## src/rtl/muldiv_pkg.sv

```systemverilog
// Shared definitions for the iterative unsigned multiply/divide unit:
// state encoding, operation select codes and sizing helpers.
package muldiv_pkg;

    localparam int MULDIV_WIDTH = 32;

    localparam logic MODE_MUL = 1'b0;
    localparam logic MODE_DIV = 1'b1;

    typedef enum logic [1:0] {
        ST_IDLE = 2'd0,
        ST_MUL  = 2'd1,
        ST_DIV  = 2'd2,
        ST_DONE = 2'd3
    } state_t;

    // Step counter must be able to hold the value WIDTH itself.
    function automatic int cnt_width(input int width);
        return $clog2(width + 1);
    endfunction

endpackage

```

## src/rtl/muldiv_if.sv

```systemverilog
// Request/response bundle between the ALU (master) and the multiply/divide
// unit (slave).
interface muldiv_if #(
    parameter int WIDTH = muldiv_pkg::MULDIV_WIDTH
);
    logic                 valid;
    logic                 mode;
    logic [WIDTH-1:0]     in_A;
    logic [WIDTH-1:0]     in_B;
    logic                 ready;
    logic                 busy;
    logic [2*WIDTH-1:0]   out;

    modport master (
        output valid, mode, in_A, in_B,
        input  ready, busy, out
    );

    modport slave (
        input  valid, mode, in_A, in_B,
        output ready, busy, out
    );
endinterface

```

## src/rtl/muldiv_unit.sv

```systemverilog
// Iterative unsigned multiplier (shift-add) and restoring divider sharing one
// shift register; one bit per cycle, fixed latency of WIDTH+3 cycles.
module muldiv_unit
    import muldiv_pkg::*;
#(
    parameter int WIDTH = MULDIV_WIDTH
) (
    input  logic     clk,
    input  logic     rst_n,
    muldiv_if.slave  bus
);

    localparam int CW = cnt_width(WIDTH);

    state_t               state, state_nxt;
    logic [CW-1:0]        cnt;
    logic [WIDTH-1:0]     op_q;      // multiplicand for MUL, divisor for DIV
    logic [2*WIDTH:0]     dp;        // shared P / {R,Q} register
    logic [2*WIDTH-1:0]   out_q;
    logic                 last_step;
    logic                 ready_d, busy_d;

    logic [WIDTH:0]       mul_sum;
    logic [2*WIDTH:0]     mul_next;
    logic [2*WIDTH:0]     div_shift;
    logic [WIDTH:0]       div_r;
    logic [2*WIDTH:0]     div_next;

    assign last_step = (cnt == CW'(WIDTH));

    // MUL keeps P in dp[2W:1] and DIV keeps {R,Q} in dp[2W:0], so every bit of
    // the shared register is used by one of the two algorithms.
    always_comb begin
        mul_sum  = {1'b0, dp[2*WIDTH:WIDTH+1]}
                 + (dp[1] ? {1'b0, op_q} : {(WIDTH+1){1'b0}});
        mul_next = {mul_sum, dp[WIDTH:2], 1'b0};

        div_shift = {dp[2*WIDTH-1:0], 1'b0};
        div_r     = div_shift[2*WIDTH:WIDTH];
        div_next  = div_shift;
        if (div_r >= {1'b0, op_q}) begin
            div_next[2*WIDTH:WIDTH] = div_r - {1'b0, op_q};
            div_next[0]             = 1'b1;
        end
    end

    always_ff @(posedge clk or negedge rst_n) begin
        if (!rst_n) state <= ST_IDLE;
        else        state <= state_nxt;
    end

    // NOTE: every signal driven here gets a default first so no latch is inferred.
    always_comb begin
        state_nxt = state;
        ready_d   = 1'b0;
        busy_d    = 1'b1;
        case (state)
            ST_IDLE: begin
                busy_d = 1'b0;
                if (bus.valid)
                    state_nxt = (bus.mode == MODE_DIV) ? ST_DIV : ST_MUL;
            end
            ST_MUL, ST_DIV: begin
                if (last_step) state_nxt = ST_DONE;
            end
            ST_DONE: begin
                ready_d   = 1'b1;
                state_nxt = ST_IDLE;
            end
            default: state_nxt = ST_IDLE;
        endcase
    end

    // NOTE: state is updated with non-blocking assignments so every register
    // samples pre-edge values regardless of process ordering.
    always_ff @(posedge clk or negedge rst_n) begin
        if (!rst_n) begin
            cnt   <= '0;
            op_q  <= '0;
            dp    <= '0;
            out_q <= '0;
        end else begin
            case (state)
                ST_IDLE: begin
                    if (bus.valid) begin
                        cnt <= '0;
                        if (bus.mode == MODE_DIV) begin
                            op_q <= bus.in_B;
                            dp   <= {{(WIDTH+1){1'b0}}, bus.in_A};
                        end else begin
                            op_q <= bus.in_A;
                            dp   <= {{WIDTH{1'b0}}, bus.in_B, 1'b0};
                        end
                    end
                end
                ST_MUL, ST_DIV: begin
                    if (!last_step) begin
                        dp  <= (state == ST_MUL) ? mul_next : div_next;
                        cnt <= cnt + CW'(1);
                    end else begin
                        out_q <= (state == ST_DIV) ? dp[2*WIDTH-1:0]
                                                   : dp[2*WIDTH:1];
                    end
                end
                default: ;
            endcase
        end
    end

    assign bus.ready = ready_d;
    assign bus.busy  = busy_d;
    assign bus.out   = out_q;

endmodule

```

## src/flat_wrapper.sv

```systemverilog
// flat-port wrapper written by rule: the top's interface ports become plain ports
module muldiv_unit_flat import muldiv_pkg::*;
#(
    parameter int WIDTH = MULDIV_WIDTH
)
  (clk, rst_n, bus_valid, bus_mode, bus_in_A, bus_in_B, bus_ready, bus_busy, bus_out);
  muldiv_if #(.WIDTH(WIDTH)) bus_i ();
  input  logic clk;
  input  logic rst_n;
  input wire logic [$bits(bus_i.valid)-1:0] bus_valid;
  input wire logic [$bits(bus_i.mode)-1:0] bus_mode;
  input wire logic [$bits(bus_i.in_A)-1:0] bus_in_A;
  input wire logic [$bits(bus_i.in_B)-1:0] bus_in_B;
  output wire logic [$bits(bus_i.ready)-1:0] bus_ready;
  output wire logic [$bits(bus_i.busy)-1:0] bus_busy;
  output wire logic [$bits(bus_i.out)-1:0] bus_out;
  assign bus_i.valid = bus_valid;
  assign bus_i.mode = bus_mode;
  assign bus_i.in_A = bus_in_A;
  assign bus_i.in_B = bus_in_B;
  assign bus_ready = bus_i.ready;
  assign bus_busy = bus_i.busy;
  assign bus_out = bus_i.out;
  muldiv_unit #(.WIDTH(WIDTH)) u_core (.clk(clk), .rst_n(rst_n), .bus(bus_i));
endmodule
```

## config.mk

```make
export PLATFORM = asap7
export DESIGN_NAME = muldiv_unit_flat
export DESIGN_NICKNAME = d
export VERILOG_FILES = /design/src/rtl/muldiv_pkg.sv /design/src/rtl/muldiv_if.sv /design/src/rtl/muldiv_unit.sv /design/src/flat_wrapper.sv
export SDC_FILE = /design/constraint.sdc
export NUM_CORES = 1
export LEC_CHECK = 0
export ABC_AREA = 1
export BUFFER_PORTS_ARGS = -buffer_cell BUFx2_ASAP7_75t_R
export CAP_MARGIN = 25
export CORE_MARGIN = 2
export CORE_UTILIZATION = 50
export CORNER = TC
export DETAILED_ROUTE_END_ITERATION = 10
export PLACE_DENSITY = 0.67
export SLEW_MARGIN = 40
export SYNTH_ARGS = -nofsm -noshare
export SYNTH_HDL_FRONTEND = slang
export SYNTH_SLANG_ARGS = --single-unit
```

## constraint.sdc

```tcl
# times in ps, capacitances in fF
create_clock -name clk -period 484 [get_ports clk]
set_input_delay 72.6 -clock clk [delete_from_list [all_inputs] [get_ports clk]]
set_output_delay 72.6 -clock clk [all_outputs]
set_load 10 [all_outputs]
```

# ---- Word level (Yosys, flattened, before mapping)
# Index checks and enable logic that the tools add are counted.
dict set report totals {
  ff_bits 169
  latch_bits 0
  ramBits 0
  romBits 0
  inputBits 68
  word_cells 42
  memories 0
}
dict set report op_classes {
  n_addsub 3
  mul 0
  div_mod_pow 0
  order_cmp 1
  n_eq_ne 7
  shifts 0
  mux 19
  bitwise 0
  reduce_logical 7
}
# operator n
set ops {}
lappend ops {{2-to-1 mux 65 bit} 3}
lappend ops {{one-hot mux 65 bit (2 select lines)} 1}
lappend ops {{2-to-1 mux 33 bit} 2}
lappend ops {{2-to-1 mux 32 bit} 2}
lappend ops {{2-to-1 mux 64 bit} 1}
lappend ops {{adder 32 x 33 -> 33 bit} 1}
lappend ops {{>= comparator 33 x 32 -> 1 bit} 1}
lappend ops {{subtractor 33 x 32 -> 33 bit} 1}
lappend ops {{2-to-1 mux 6 bit} 2}
lappend ops {{one-hot mux 6 bit (2 select lines)} 1}
lappend ops {{adder 6 x 1 -> 6 bit, second input constant} 1}
lappend ops {{== test 6 bit, second input constant} 1}
lappend ops {{2-to-1 mux 2 bit} 3}
lappend ops {{one-hot mux 2 bit (3 select lines)} 1}
lappend ops {{AND reduction 2 bit} 3}
lappend ops {{== test 2 bit, second input constant} 2}
lappend ops {{!= test 2 bit, second input constant} 2}
lappend ops {{2-to-1 mux 1 bit} 3}
lappend ops {{AND reduction 3 bit} 1}
lappend ops {{== test 2 x 1 -> 1 bit, second input constant} 1}
lappend ops {{zero test 2 bit} 1}
lappend ops {{!= test 2 x 1 -> 1 bit, second input constant} 1}
lappend ops {{nonzero test 2 bit} 1}
lappend ops {{OR reduction 2 bit} 1}

# ---- Depth between registers and ports, before layout
# Gate-level depths: netlist of run 1.
dict set report depth {
  depth_word 5
  ltp_mapped 17
}

# ---- Least setup slack after synthesis of run 1
# No wires, ideal clock.
dict set report synth_timing {
  path_type {register to register}
  startpoint {reg u_core.dp[31]}
  endpoint {reg u_core.dp[61]}
  arrival_time_ps 386.6
  required_time_ps 455.4
  setup_slack_ps 68.8
  path_stages_with_launch 14
  path_buffers 1
  synth_period_minus_slack_ps 415.2
  cell_sequence {DFFASRHQNx1 > INVx1 > NOR2x1 > FAx1 > NAND2x1 > OAI21x1 > NAND2x1 > AOI21x1 > OAI21x1 > NAND3x2 > BUFx3 > OA21x2 > AOI21x1 > OAI21x1}
}
dict set report synth_between {
  elab_chain_cells 5
}
# element line
set synth_lines {}
lappend synth_lines {{start: declaration} muldiv_unit.sv:18} ;# logic [2*WIDTH:0] dp;
lappend synth_lines {{start signal: assignment} muldiv_unit.sv:89} ;# dp <= {{(WIDTH+1){1'b0}}, bus.in_A};
lappend synth_lines {{start signal: assignment} muldiv_unit.sv:92} ;# dp <= {{WIDTH{1'b0}}, bus.in_B, 1'b0};
lappend synth_lines {{start signal: assignment} muldiv_unit.sv:98} ;# dp <= (state == ST_MUL) ? mul_next : div_next;
lappend synth_lines {{subtractor 33 x 32 -> 33 bit / >= comparator 33 x 32 -> 1 bit (equally long branches)} {muldiv_unit.sv:42, muldiv_unit.sv:41}}
lappend synth_lines {{2-to-1 mux 33 bit *} muldiv_unit.sv:41} ;# if (div_r >= {1'b0, op_q}) begin
lappend synth_lines {{2-to-1 mux 65 bit *} muldiv_unit.sv:98}
lappend synth_lines {{2-to-1 mux 65 bit *} muldiv_unit.sv:97} ;# if (!last_step) begin
lappend synth_lines {{one-hot mux 65 bit (2 select lines) *} muldiv_unit.sv:83} ;# case (state)
# Mark *: on every way between the ends. The rest lies on a longest branch, timed or not. The select of a mux whose other input is x is not followed.
# A chain may end at the register's enable or synchronous reset.

# ---- Worst setup path in the final report of run 1
dict set report layout_timing {
  startpoint {reg u_core.dp[1]}
  endpoint {reg u_core.dp[45]}
}
dict set report layout_between {
  elab_chain_cells 5
}
# element line
set layout_lines {}
lappend layout_lines {{2-to-1 mux 32 bit} muldiv_unit.sv:35} ;# + (dp[1] ? {1'b0, op_q} : {(WIDTH+1){1'b0}});
lappend layout_lines {{adder 32 x 33 -> 33 bit} muldiv_unit.sv:35}
lappend layout_lines {{2-to-1 mux 65 bit} muldiv_unit.sv:98}
lappend layout_lines {{2-to-1 mux 65 bit} muldiv_unit.sv:97}
lappend layout_lines {{one-hot mux 65 bit (2 select lines)} muldiv_unit.sv:83}
# Every way passes these cells. The select of a mux whose other input is x is not followed.

==> impl_metrics.yaml, run 1 <==
detailed_routing:
  viasPerCell: 7.67
  wl_per_cell_microns: 2.63
  drt_first_pass_iters: 4
  wl_microns: 6840
  drc: 0
  antenna_left: 0
  routed-via-count: 19900
  drt_iter0_drc: 527
setup_path:
  arrival_ps: 510
  cp.required_ps: 546
  critPathKind: "reg2reg"
  reg2regPathDepth: 12
  cp-end-kind: "flip-flop"
  crit_path_max_fanout: 35
  startpoint_type: "flip-flop"
yosys:
  ys_seq_elements: 169
  synthArstFlopShare: 1.00
  yosys-top-cells-count: "INVx1, NAND2x1, AOI21x1"
  synth_flop_cell: "DFFASRHQNx1"
  synth.most_common_cell: "INVx1"
  synth_seq_area_share: 0.252
  netlist_top_cells_area: "DFFASRHQNx1, AOI21x1, NAND2x1"
  synth-adder-area-share: 0.00212
  syn_inst: 2163
  synth_comb_area_leader: "compound AO/OA/AOI/OAI gates"
  synth_top_area_cell: "DFFASRHQNx1"
  synth_top_area_frac: 0.252
  synthXorXnorAreaFrac: 0.0637
  synth_compound_area_frac: 0.322
  synth_cell_types: 40
  yosys.area_share.simple: 0.266
  yosysWarnings: 1
  netlist_area_sq_um: 254
  syn_area_per_cell_sq_um: 0.118
cts:
  cts_tree: "done"
  clk_path_buf_depth: 2
  cts_num_sinks: 169
  h-tree-depth: 4
  insertion_delay_ps: 85
  cts_setup_buffers: 0
  clk_pin_slew_ps: 16
  cts_made_buffers: 17
  cts_root_buf: "BUFx8"
power_and_ir_drop:
  p_per_area_nw_per_um2: 18600
  vdd.ir_drop.worst_uv: 8680
  p_leak_nw: 206
finish:
  nNetsFinal: 2490
  insertedDiodeCount: 0
  layoutNonFillerInstCount: 2597
  drive_above_1_share: 0.251
  syn_to_final_growth_pct: 10.3
  fillers: 2730
sta:
  tns_ps: 0
  slew_violations: 0
  clock.fmax_ghz: 2.23
  final_hold_viol_count: 0
  setup_violations: 0
  finalCritPeriodShare: 0.927
  max_slew.worst_pin.slew_ps: 172
  relSlewSlack: 0.463
  post-route-min-period_ps: 448
  rsz0062_at_grt: "no"
  skew_ps: 9.20
run:
  maxCapViolCount: 0
placed_design:
  place_inst: 2561
  routabilityCongestion: 0.628
  hpwl_microns: 5490
  io_buffers: 133
floorplanning:
  io_pins: 134
  core-area_sq_um: 497
  die_h_microns: 26.5
  dieArea_sq_um: 705
  initial_core_util: 0.511
  dieWidth_microns: 26.5
  rows: 82
global_route:
  first_global_vias: 17800
  grt_overflow: 0
  grt_max_degree: 104
  track_usage: 0.116
  grt_pass1_wl_microns: 10200
min_path:
  hp-class: "in2async"
run_status:
  status: "complete, no violations"
-- stage by stage --
step	utilization	setup WS, ps	hold WS [ps]	area (sq um)	power [mW]
6_report	0.564	35.6	4.51	280	5.23
5_1_grt	0.564	20.7	2.49	280	5.40
4_1_cts	0.562	36.9	6.22	279	5.19
3_5_place_dp	0.546	43.1	58.0	271	4.71
3_3_place_gp	0.546	47.0	57.6	271	4.68
2_1_floorplan	-	68.8	51.4	262	4.20
-- layout make-up --
| class | instances | area (sq um) | share of cell area |
|---|---|---|---|
| clock buffer | 20 | 5.79 | 0.0206 |
| clock inverter | 12 | 1.92 | 0.00686 |
| inverter | 328 | 14.6 | 0.0520 |
| multi-input combinational | 1554 | 166 | 0.593 |
| sequential | 169 | 64.1 | 0.228 |
| tap | 164 | 4.78 | 0.0171 |
| tie | 169 | 7.39 | 0.0264 |
| timing repair buffer | 181 | 15.7 | 0.0561 |
-- critical path, stage by stage, from the launching register on --
cell,delay (ps)
DFFASRHQNx1,82
BUFx6f,47
NOR2x1,36
XOR2x2,47
NOR2x1,23
NAND2x1,38
INVx2,21
NAND2x1,19
NOR2x1,22
NOR2x1,18
XOR2x2,29
OA21x2,24
AOI21x1,11
-- registers in the layout (all words and copies together) (netlist names) --
register,count
u_core.bus.out,64
u_core.cnt,6
u_core.dp,65
u_core.op_q,32
u_core.state,2
-- kinds of logic (layout without fill, tap and decap cells) --
group,after synthesis,after routing
xor gates and xnor gates,101,101
and+or+nand+nor,720,720
AOI/OAI and AO/OA,730,730
DFF,169,169
other,1,169
adders and majority gates,3,3
buffers and inverters,439,541
-- layer usage --
metal | wire length (microns) | part of all wire | global-route usage | vias to the layer above
M7 | 1 | 0.00015 | 0 | -
M6 | 0 | 0 | 0 | 2
M5 | 170 | 0.025 | 0.0240 | 2
M4 | 780 | 0.11 | 0.0378 | 141
M3 | 3480 | 0.51 | 0.244 | 1280
M2 | 2410 | 0.35 | 0.258 | 11100
M1 | - | - | - | 7357
-- power by group --
part	switching [mW]	internal, mW	total, mW
registers	0.247	0.700	0.947
logic	2.41	1.40	3.81
clock network	0.203	0.269	0.472
-- layout by cell type (no fill, tap or decap), types with 21 or more instances in the layout --
| master | instances |
|---|---|
| DFFASRHQNx1 | 169 |
| AOI21x1 | 239 |
| OAI21x1 | 163 |
| XOR2x2 | 71 |
| INVx1 | 313 |
| TIEHIx1 | 169 |
| NOR2x1 | 203 |
| NOR2x2 | 21 |
| BUFx3 | 34 |
| OA211x2 | 59 |
| NAND2x2 | 23 |
| AND2x2 | 107 |
| AND3x1 | 47 |
| BUFx2 | 134 |
| AO21x1 | 147 |
| OA21x2 | 63 |
| NAND2x1 | 279 |
| XNOR2x2 | 30 |
-- what timing repair did --
action                    CTS  global route
resized for setup           0             0
hold endpoints to repair    7             0
hold buffers                1             0
-- final timing paths --
kind	startpoint	slack (ps)	end
min	rst_n	5	u_core.bus.out[22]$_DFFE_PN0P_
max in group asynchronous	rst_n	364	u_core.bus.out[38]$_DFFE_PN0P_
min in group clk	bus_in_A[15]	31	u_core.op_q[15]$_DFFE_PN0P_
min reg2reg	u_core.bus.out[37]$_DFFE_PN0P_	57	u_core.bus.out[37]$_DFFE_PN0P_
max reg2reg	u_core.dp[1]$_DFFE_PN0P_	36	u_core.dp[45]$_DFFE_PN0P_
max	u_core.dp[1]$_DFFE_PN0P_	36	u_core.dp[45]$_DFFE_PN0P_
Note: power is estimated with default switching activity, not from simulation.
==> run 2: changes to the inputs <==
CORE_MARGIN = default   (was 2)
==> run 2 against run 1 <==
  * Non-clock buffer count increased by 11
  * Global-route usage up 1.7 points
  * Clock power about the same
  * Worst setup slack got worse by 8.5 ps
  * Largest power group unchanged
  * Highest routed layer is now M5
==> impl_metrics.yaml, run 2 (synthesized netlist as in run 1, its figures left out) <==
detailed_routing:
  wl_per_cell_microns: 2.55
  drt_iter0_drc: 397
  viasPerCell: 7.66
  drt_first_pass_iters: 4
  drc: 0
  routed-via-count: 20000
  wl_microns: 6670
  antenna_left: 0
sta:
  whs_ps: 18.3
  setup_violations: 0
  relSlewSlack: 0.463
  finalCritPeriodShare: 0.944
  tns_ps: 0
  rsz0062_at_grt: "no"
  post-route-min-period_ps: 457
  slew_violations: 0
  max_slew.worst_pin.slew_ps: 172
  skew_ps: 18.0
  final_hold_viol_count: 0
  clock.fmax_ghz: 2.19
finish:
  layout_commonest_cell: "INVx1"
  nNetsFinal: 2501
  largest_reg_flops: 65
  layoutNonFillerInstCount: 2610
  multi_input_area_sq_um: 166
  insertedDiodeCount: 0
  drive_above_1_share: 0.255
  seqCellArea_sq_um: 64.1
  layout_common_cells: "INVx1, NAND2x1, AOI21x1, NOR2x1"
  syn_to_final_growth_pct: 11.0
  fillers: 2707
  largest_register: "u_core.dp"
floorplanning:
  dieWidth_microns: 24.5
  rows: 83
  core-area_sq_um: 505
  io_pins: 134
  initial_core_util: 0.504
  dieArea_sq_um: 603
  die_h_microns: 24.5
global_route:
  grt_pass1_wl_microns: 10000
  first_global_vias: 18000
  grt_max_degree: 104
  grt_overflow: 0
  track_usage: 0.133
cts:
  insertion_delay_ps: 92
  h-tree-depth: 4
  cts_made_buffers: 17
  clk_path_buf_depth: 2
  cts_tree: "done"
  clk_pin_slew_ps: 15
  cts_num_sinks: 169
  cts_root_buf: "BUFx8"
setup_path:
  startpoint_type: "flip-flop"
  cp-end-kind: "flip-flop"
  critPathKind: "reg2reg"
  arrival_ps: 514
  cp.required_ps: 541
  crit_path_max_fanout: 32
placed_design:
  place_inst: 2567
  io_buffers: 133
  routabilityCongestion: 0.681
  hpwl_microns: 5320
run:
  maxCapViolCount: 0
power_and_ir_drop:
  vdd.ir_drop.worst_uv: 8080
  p_leak_nw: 210
  p_per_area_nw_per_um2: 18500
run_status:
  status: "complete, no violations"
min_path:
  hp-class: "in2async"
run 2: changes by cell type in the layout (fill, tap and decap cells not counted), moves of 2 or more:
cell,delta
INVx4,-2
BUFx3,+5
INVx6,+2
BUFx24,+2
run 2: timing repair:
| action | 4_1_cts | 5_1_grt |
|---|---|---|
| setup endpoints to repair | 0 | 0 |
| setup buffers | 0 | 0 |
| hold buffers | 0 | 2 |
| gates resized for setup | 0 | 0 |
| hold endpoints to repair | 0 | 6 |
run 2: worst paths after layout:
path | end | slack [ps] | depth (start not counted) | from
max | u_core.bus.out[58]$_DFFE_PN0P_ | 27 | 9 | u_core.state[0]$_DFFE_PN0P_
min | u_core.bus.out[28]$_DFFE_PN0P_ | 18 | 3 | rst_n
max reg2reg | u_core.bus.out[58]$_DFFE_PN0P_ | 27 | 9 | u_core.state[0]$_DFFE_PN0P_
min reg2reg | u_core.bus.out[28]$_DFFE_PN0P_ | 57 | 1 | u_core.bus.out[28]$_DFFE_PN0P_
max in group asynchronous | u_core.bus.out[47]$_DFFE_PN0P_ | 372 | 4 | rst_n
min in group clk | u_core.op_q[7]$_DFFE_PN0P_ | 28 | 4 | bus_in_A[7]
run 2: final cells by class:
cell class | count | area share
inverters | 328 | 0.0516
well taps | 166 | 0.0172
flip-flops and latches | 169 | 0.227
tie cells | 169 | 0.0262
multi-input cells | 1554 | 0.589
clock inverters | 12 | 0.00543
clock buffers | 20 | 0.0204
repair buffers | 192 | 0.0631
run 2: where the power goes:
group	internal, mW	switching, mW	leakage [nW]
Combinational	1.41	2.40	170
Clock	0.268	0.203	10.7
Sequential	0.700	0.244	29.7
run 2: critical path, cell delays in order (launching register included):
cell         delay, ps
DFFASRHQNx1         64
BUFx3               40
NOR2x1              32
NOR2x2              17
INVx2               30
NAND2x2             31
INVx1               59
BUFx6f              46
OA211x2             62
AOI21x1             14
run 2: metrics by stage:
step                      total power, mW  cell area, sq um  worst slack, ps  utilization
after CTS                            5.18               279             43.1        0.553
after global routing                 5.40               282             13.6        0.559
after global placement               4.67               272             49.9        0.539
after detailed placement             4.70               272             46.5        0.539
after floorplan                      4.20               262             68.8            -
final                                5.23               282             27.1        0.559
run 2: metal layers:
metal | global-route usage | wire length (microns) | share of wire | up-vias
M1 | - | - | - | 7379
M2 | 0.297 | 2370 | 0.36 | 11100
M3 | 0.278 | 3400 | 0.51 | 1334
M4 | 0.0412 | 723 | 0.11 | 158
M5 | 0.0301 | 180 | 0.027 | 0
M6 | 0 | 0 | 0 | 0
M7 | 0 | 0 | 0 | -
==> run 3: changes to the inputs <==
CORE_UTILIZATION = 30   (was 50)
PLACE_DENSITY = 0.45   (was 0.67)
==> run 3 against run 2 <==
  * Maximum frequency shrank 2.9%
  * Final area grew 1.9%
  * Non-clock buffer count grew 22
  * Total power grew 1.5%
  * Critical endpoint is now u_core.dp[61]$_DFFE_PN0P_
  * Flip-flop and latch count is the same
  * Global-route usage shrank 3.6 points
  * Largest cell class unchanged
  * First-iteration DRC count shrank 15%
==> impl_metrics.yaml, run 3 (synthesized netlist as in run 1, its figures left out) <==
cts:
  cts_root_buf: "BUFx8"
  cts_made_buffers: 17
  postCtsHoldBufs: 0
  cts_tree: "done"
  cts_num_sinks: 169
  clk_pin_slew_ps: 16
  cts_setup_buffers: 0
  clk_path_buf_depth: 2
  insertion_delay_ps: 92
  h-tree-depth: 4
  ctsResizeCount: 0
finish:
  fillers: 4250
  syn_to_final_growth_pct: 13.1
  design_area_sq_um: 288
  largest_reg_flops: 65
  layout_common_cells: "INVx1, NAND2x1, AOI21x1, NOR2x1"
  insertedDiodeCount: 0
  nNetsFinal: 2523
  largest_register: "u_core.dp"
  drive_above_1_share: 0.261
  layout_commonest_cell: "INVx1"
floorplanning:
  core-area_sq_um: 839
  io_pins: 134
  rows: 107
  dieArea_sq_um: 968
  initial_core_util: 0.303
  die_h_microns: 31.1
  dieWidth_microns: 31.1
sta:
  post-route-min-period_ps: 470
  rsz0062_at_grt: "no"
  skew_ps: 17.2
  max_slew.worst_pin.slew_ps: 188
  setup_violations: 0
  relSlewSlack: 0.411
  final_hold_viol_count: 0
  tns_ps: 0
  slew_violations: 0
  whs_ps: 14.7
  clock.fmax_ghz: 2.13
  layout_setup_ws_ps: 13.5
  finalCritPeriodShare: 0.972
setup_path:
  reg2regPathDepth: 13
  path_buf_inv: 2
  crit_cells: 13
  crit_path_cell_trace: "BUFx6f -> NOR2x1 -> XOR2x2 -> NAND2x1 -> INVx1 -> NAND2x1 -> NOR2x1 -> NAND2x1 -> AOI21x1 -> OAI21x1 -> AOI21x1 -> AOI21x1 -> OAI21x1"
  critPathKind: "reg2reg"
  crit_path_max_fanout: 25
  crit_path_start: "u_core.dp[1]$_DFFE_PN0P_"
  critPathTopFamily: "simple AND/OR/NAND/NOR gates"
  crit_slowest_cell: "DFFASRHQNx1"
  cp.required_ps: 553
  cp-end-kind: "flip-flop"
  cpPeakStageDelay_ps: 75
  startpoint_type: "flip-flop"
  arrival_ps: 540
  worstReg2RegStart: "u_core.dp[1]$_DFFE_PN0P_"
power_and_ir_drop:
  p_leak_nw: 212
  p_per_area_nw_per_um2: 18400
  vdd.ir_drop.worst_uv: 5960
global_route:
  grtUsagem4: 0.0167
  top_usage_layer: "M2"
  first_global_vias: 18200
  grt_util_m2: 0.222
  track_usage: 0.0964
  grt_max_degree: 104
  grt_overflow: 0
  m3_usage: 0.210
  grt_pass1_wl_microns: 11200
min_path:
  hp-class: "in2async"
placed_design:
  place_ws_ps: 35.0
  place_area_sq_um: 277
  hpwl_microns: 6230
  routabilityCongestion: 0.616
  io_buffers: 133
run:
  maxCapViolCount: 0
detailed_routing:
  wl_microns: 7800
  antenna_left: 0
  viasPerCell: 7.36
  drc: 0
  drt_first_pass_iters: 3
  wl_per_cell_microns: 2.85
  drt_iter0_drc: 338
  routed-via-count: 20100
run_status:
  status: "complete, no violations"
-- run 3: cell count changes in the layout (fill, tap and decap cells not counted), moves of 2 or more --
| cell | previous run | this run |
|---|---|---|
| INVx6 | 3 | 1 |
| BUFx6f | 9 | 7 |
| CKINVDCx5p33 | 0 | 2 |
| CKINVDCx6p67 | 1 | 3 |
| BUFx16f | 17 | 20 |
| BUFx3 | 39 | 64 |
| BUFx24 | 5 | 2 |
-- run 3: final timing paths --
kind,end,slack [ps]
setup / recovery,u_core.dp[61]$_DFFE_PN0P_,14
hold / removal,u_core.bus.out[3]$_DFFE_PN0P_,15
setup reg to reg,u_core.dp[61]$_DFFE_PN0P_,14
hold reg to reg,u_core.bus.out[1]$_DFFE_PN0P_,57
max in group asynchronous,u_core.bus.out[55]$_DFFE_PN0P_,352
min in group clk,u_core.op_q[3]$_DFFE_PN0P_,28
-- run 3: layout make-up --
class	instances	area, sq um	share of cell area
Multi-Input combinational cell	1554	166	0.578
Tie cell	169	7.39	0.0257
Timing Repair Buffer	214	19.1	0.0663
Clock inverter	15	3.22	0.0112
Inverter	328	14.6	0.0506
Tap cell	268	7.81	0.0272
Sequential cell	169	64.1	0.223
Clock buffer	17	5.31	0.0185
-- run 3: worst reg2reg max path: stages, from the launching register on --
cell and delay [ps]:
DFFASRHQNx1 75, BUFx6f 34, NOR2x1 77, XOR2x2 53
NAND2x1 25, INVx1 22, NAND2x1 26, NOR2x1 22
NAND2x1 28, AOI21x1 19, OAI21x1 17, AOI21x1 18
AOI21x1 26, OAI21x1 13
-- run 3: layer usage --
| metal | wire [microns] | up-vias |
|---|---|---|
| M7 | 0 | - |
| M1 | - | 7423 |
| M3 | 4070 | 842 |
| M2 | 3190 | 11700 |
| M5 | 124 | 0 |
| M4 | 417 | 124 |
| M6 | 0 | 0 |
-- run 3: power by group --
| group | switching [mW] | internal (mW) | leakage [nW] |
|---|---|---|---|
| combinational | 2.48 | 1.43 | 171 |
| sequential | 0.213 | 0.699 | 29.7 |
| clock | 0.223 | 0.258 | 10.8 |
-- run 3: metrics by stage --
stage                      util  power (mW)  std cells
after global placement    0.330        4.80       2694
final                     0.343        5.31       2734
after CTS                 0.340        5.29       2726
after floorplan               -        4.20       2331
after global routing      0.343        5.50       2734
after detailed placement  0.330        4.81       2694
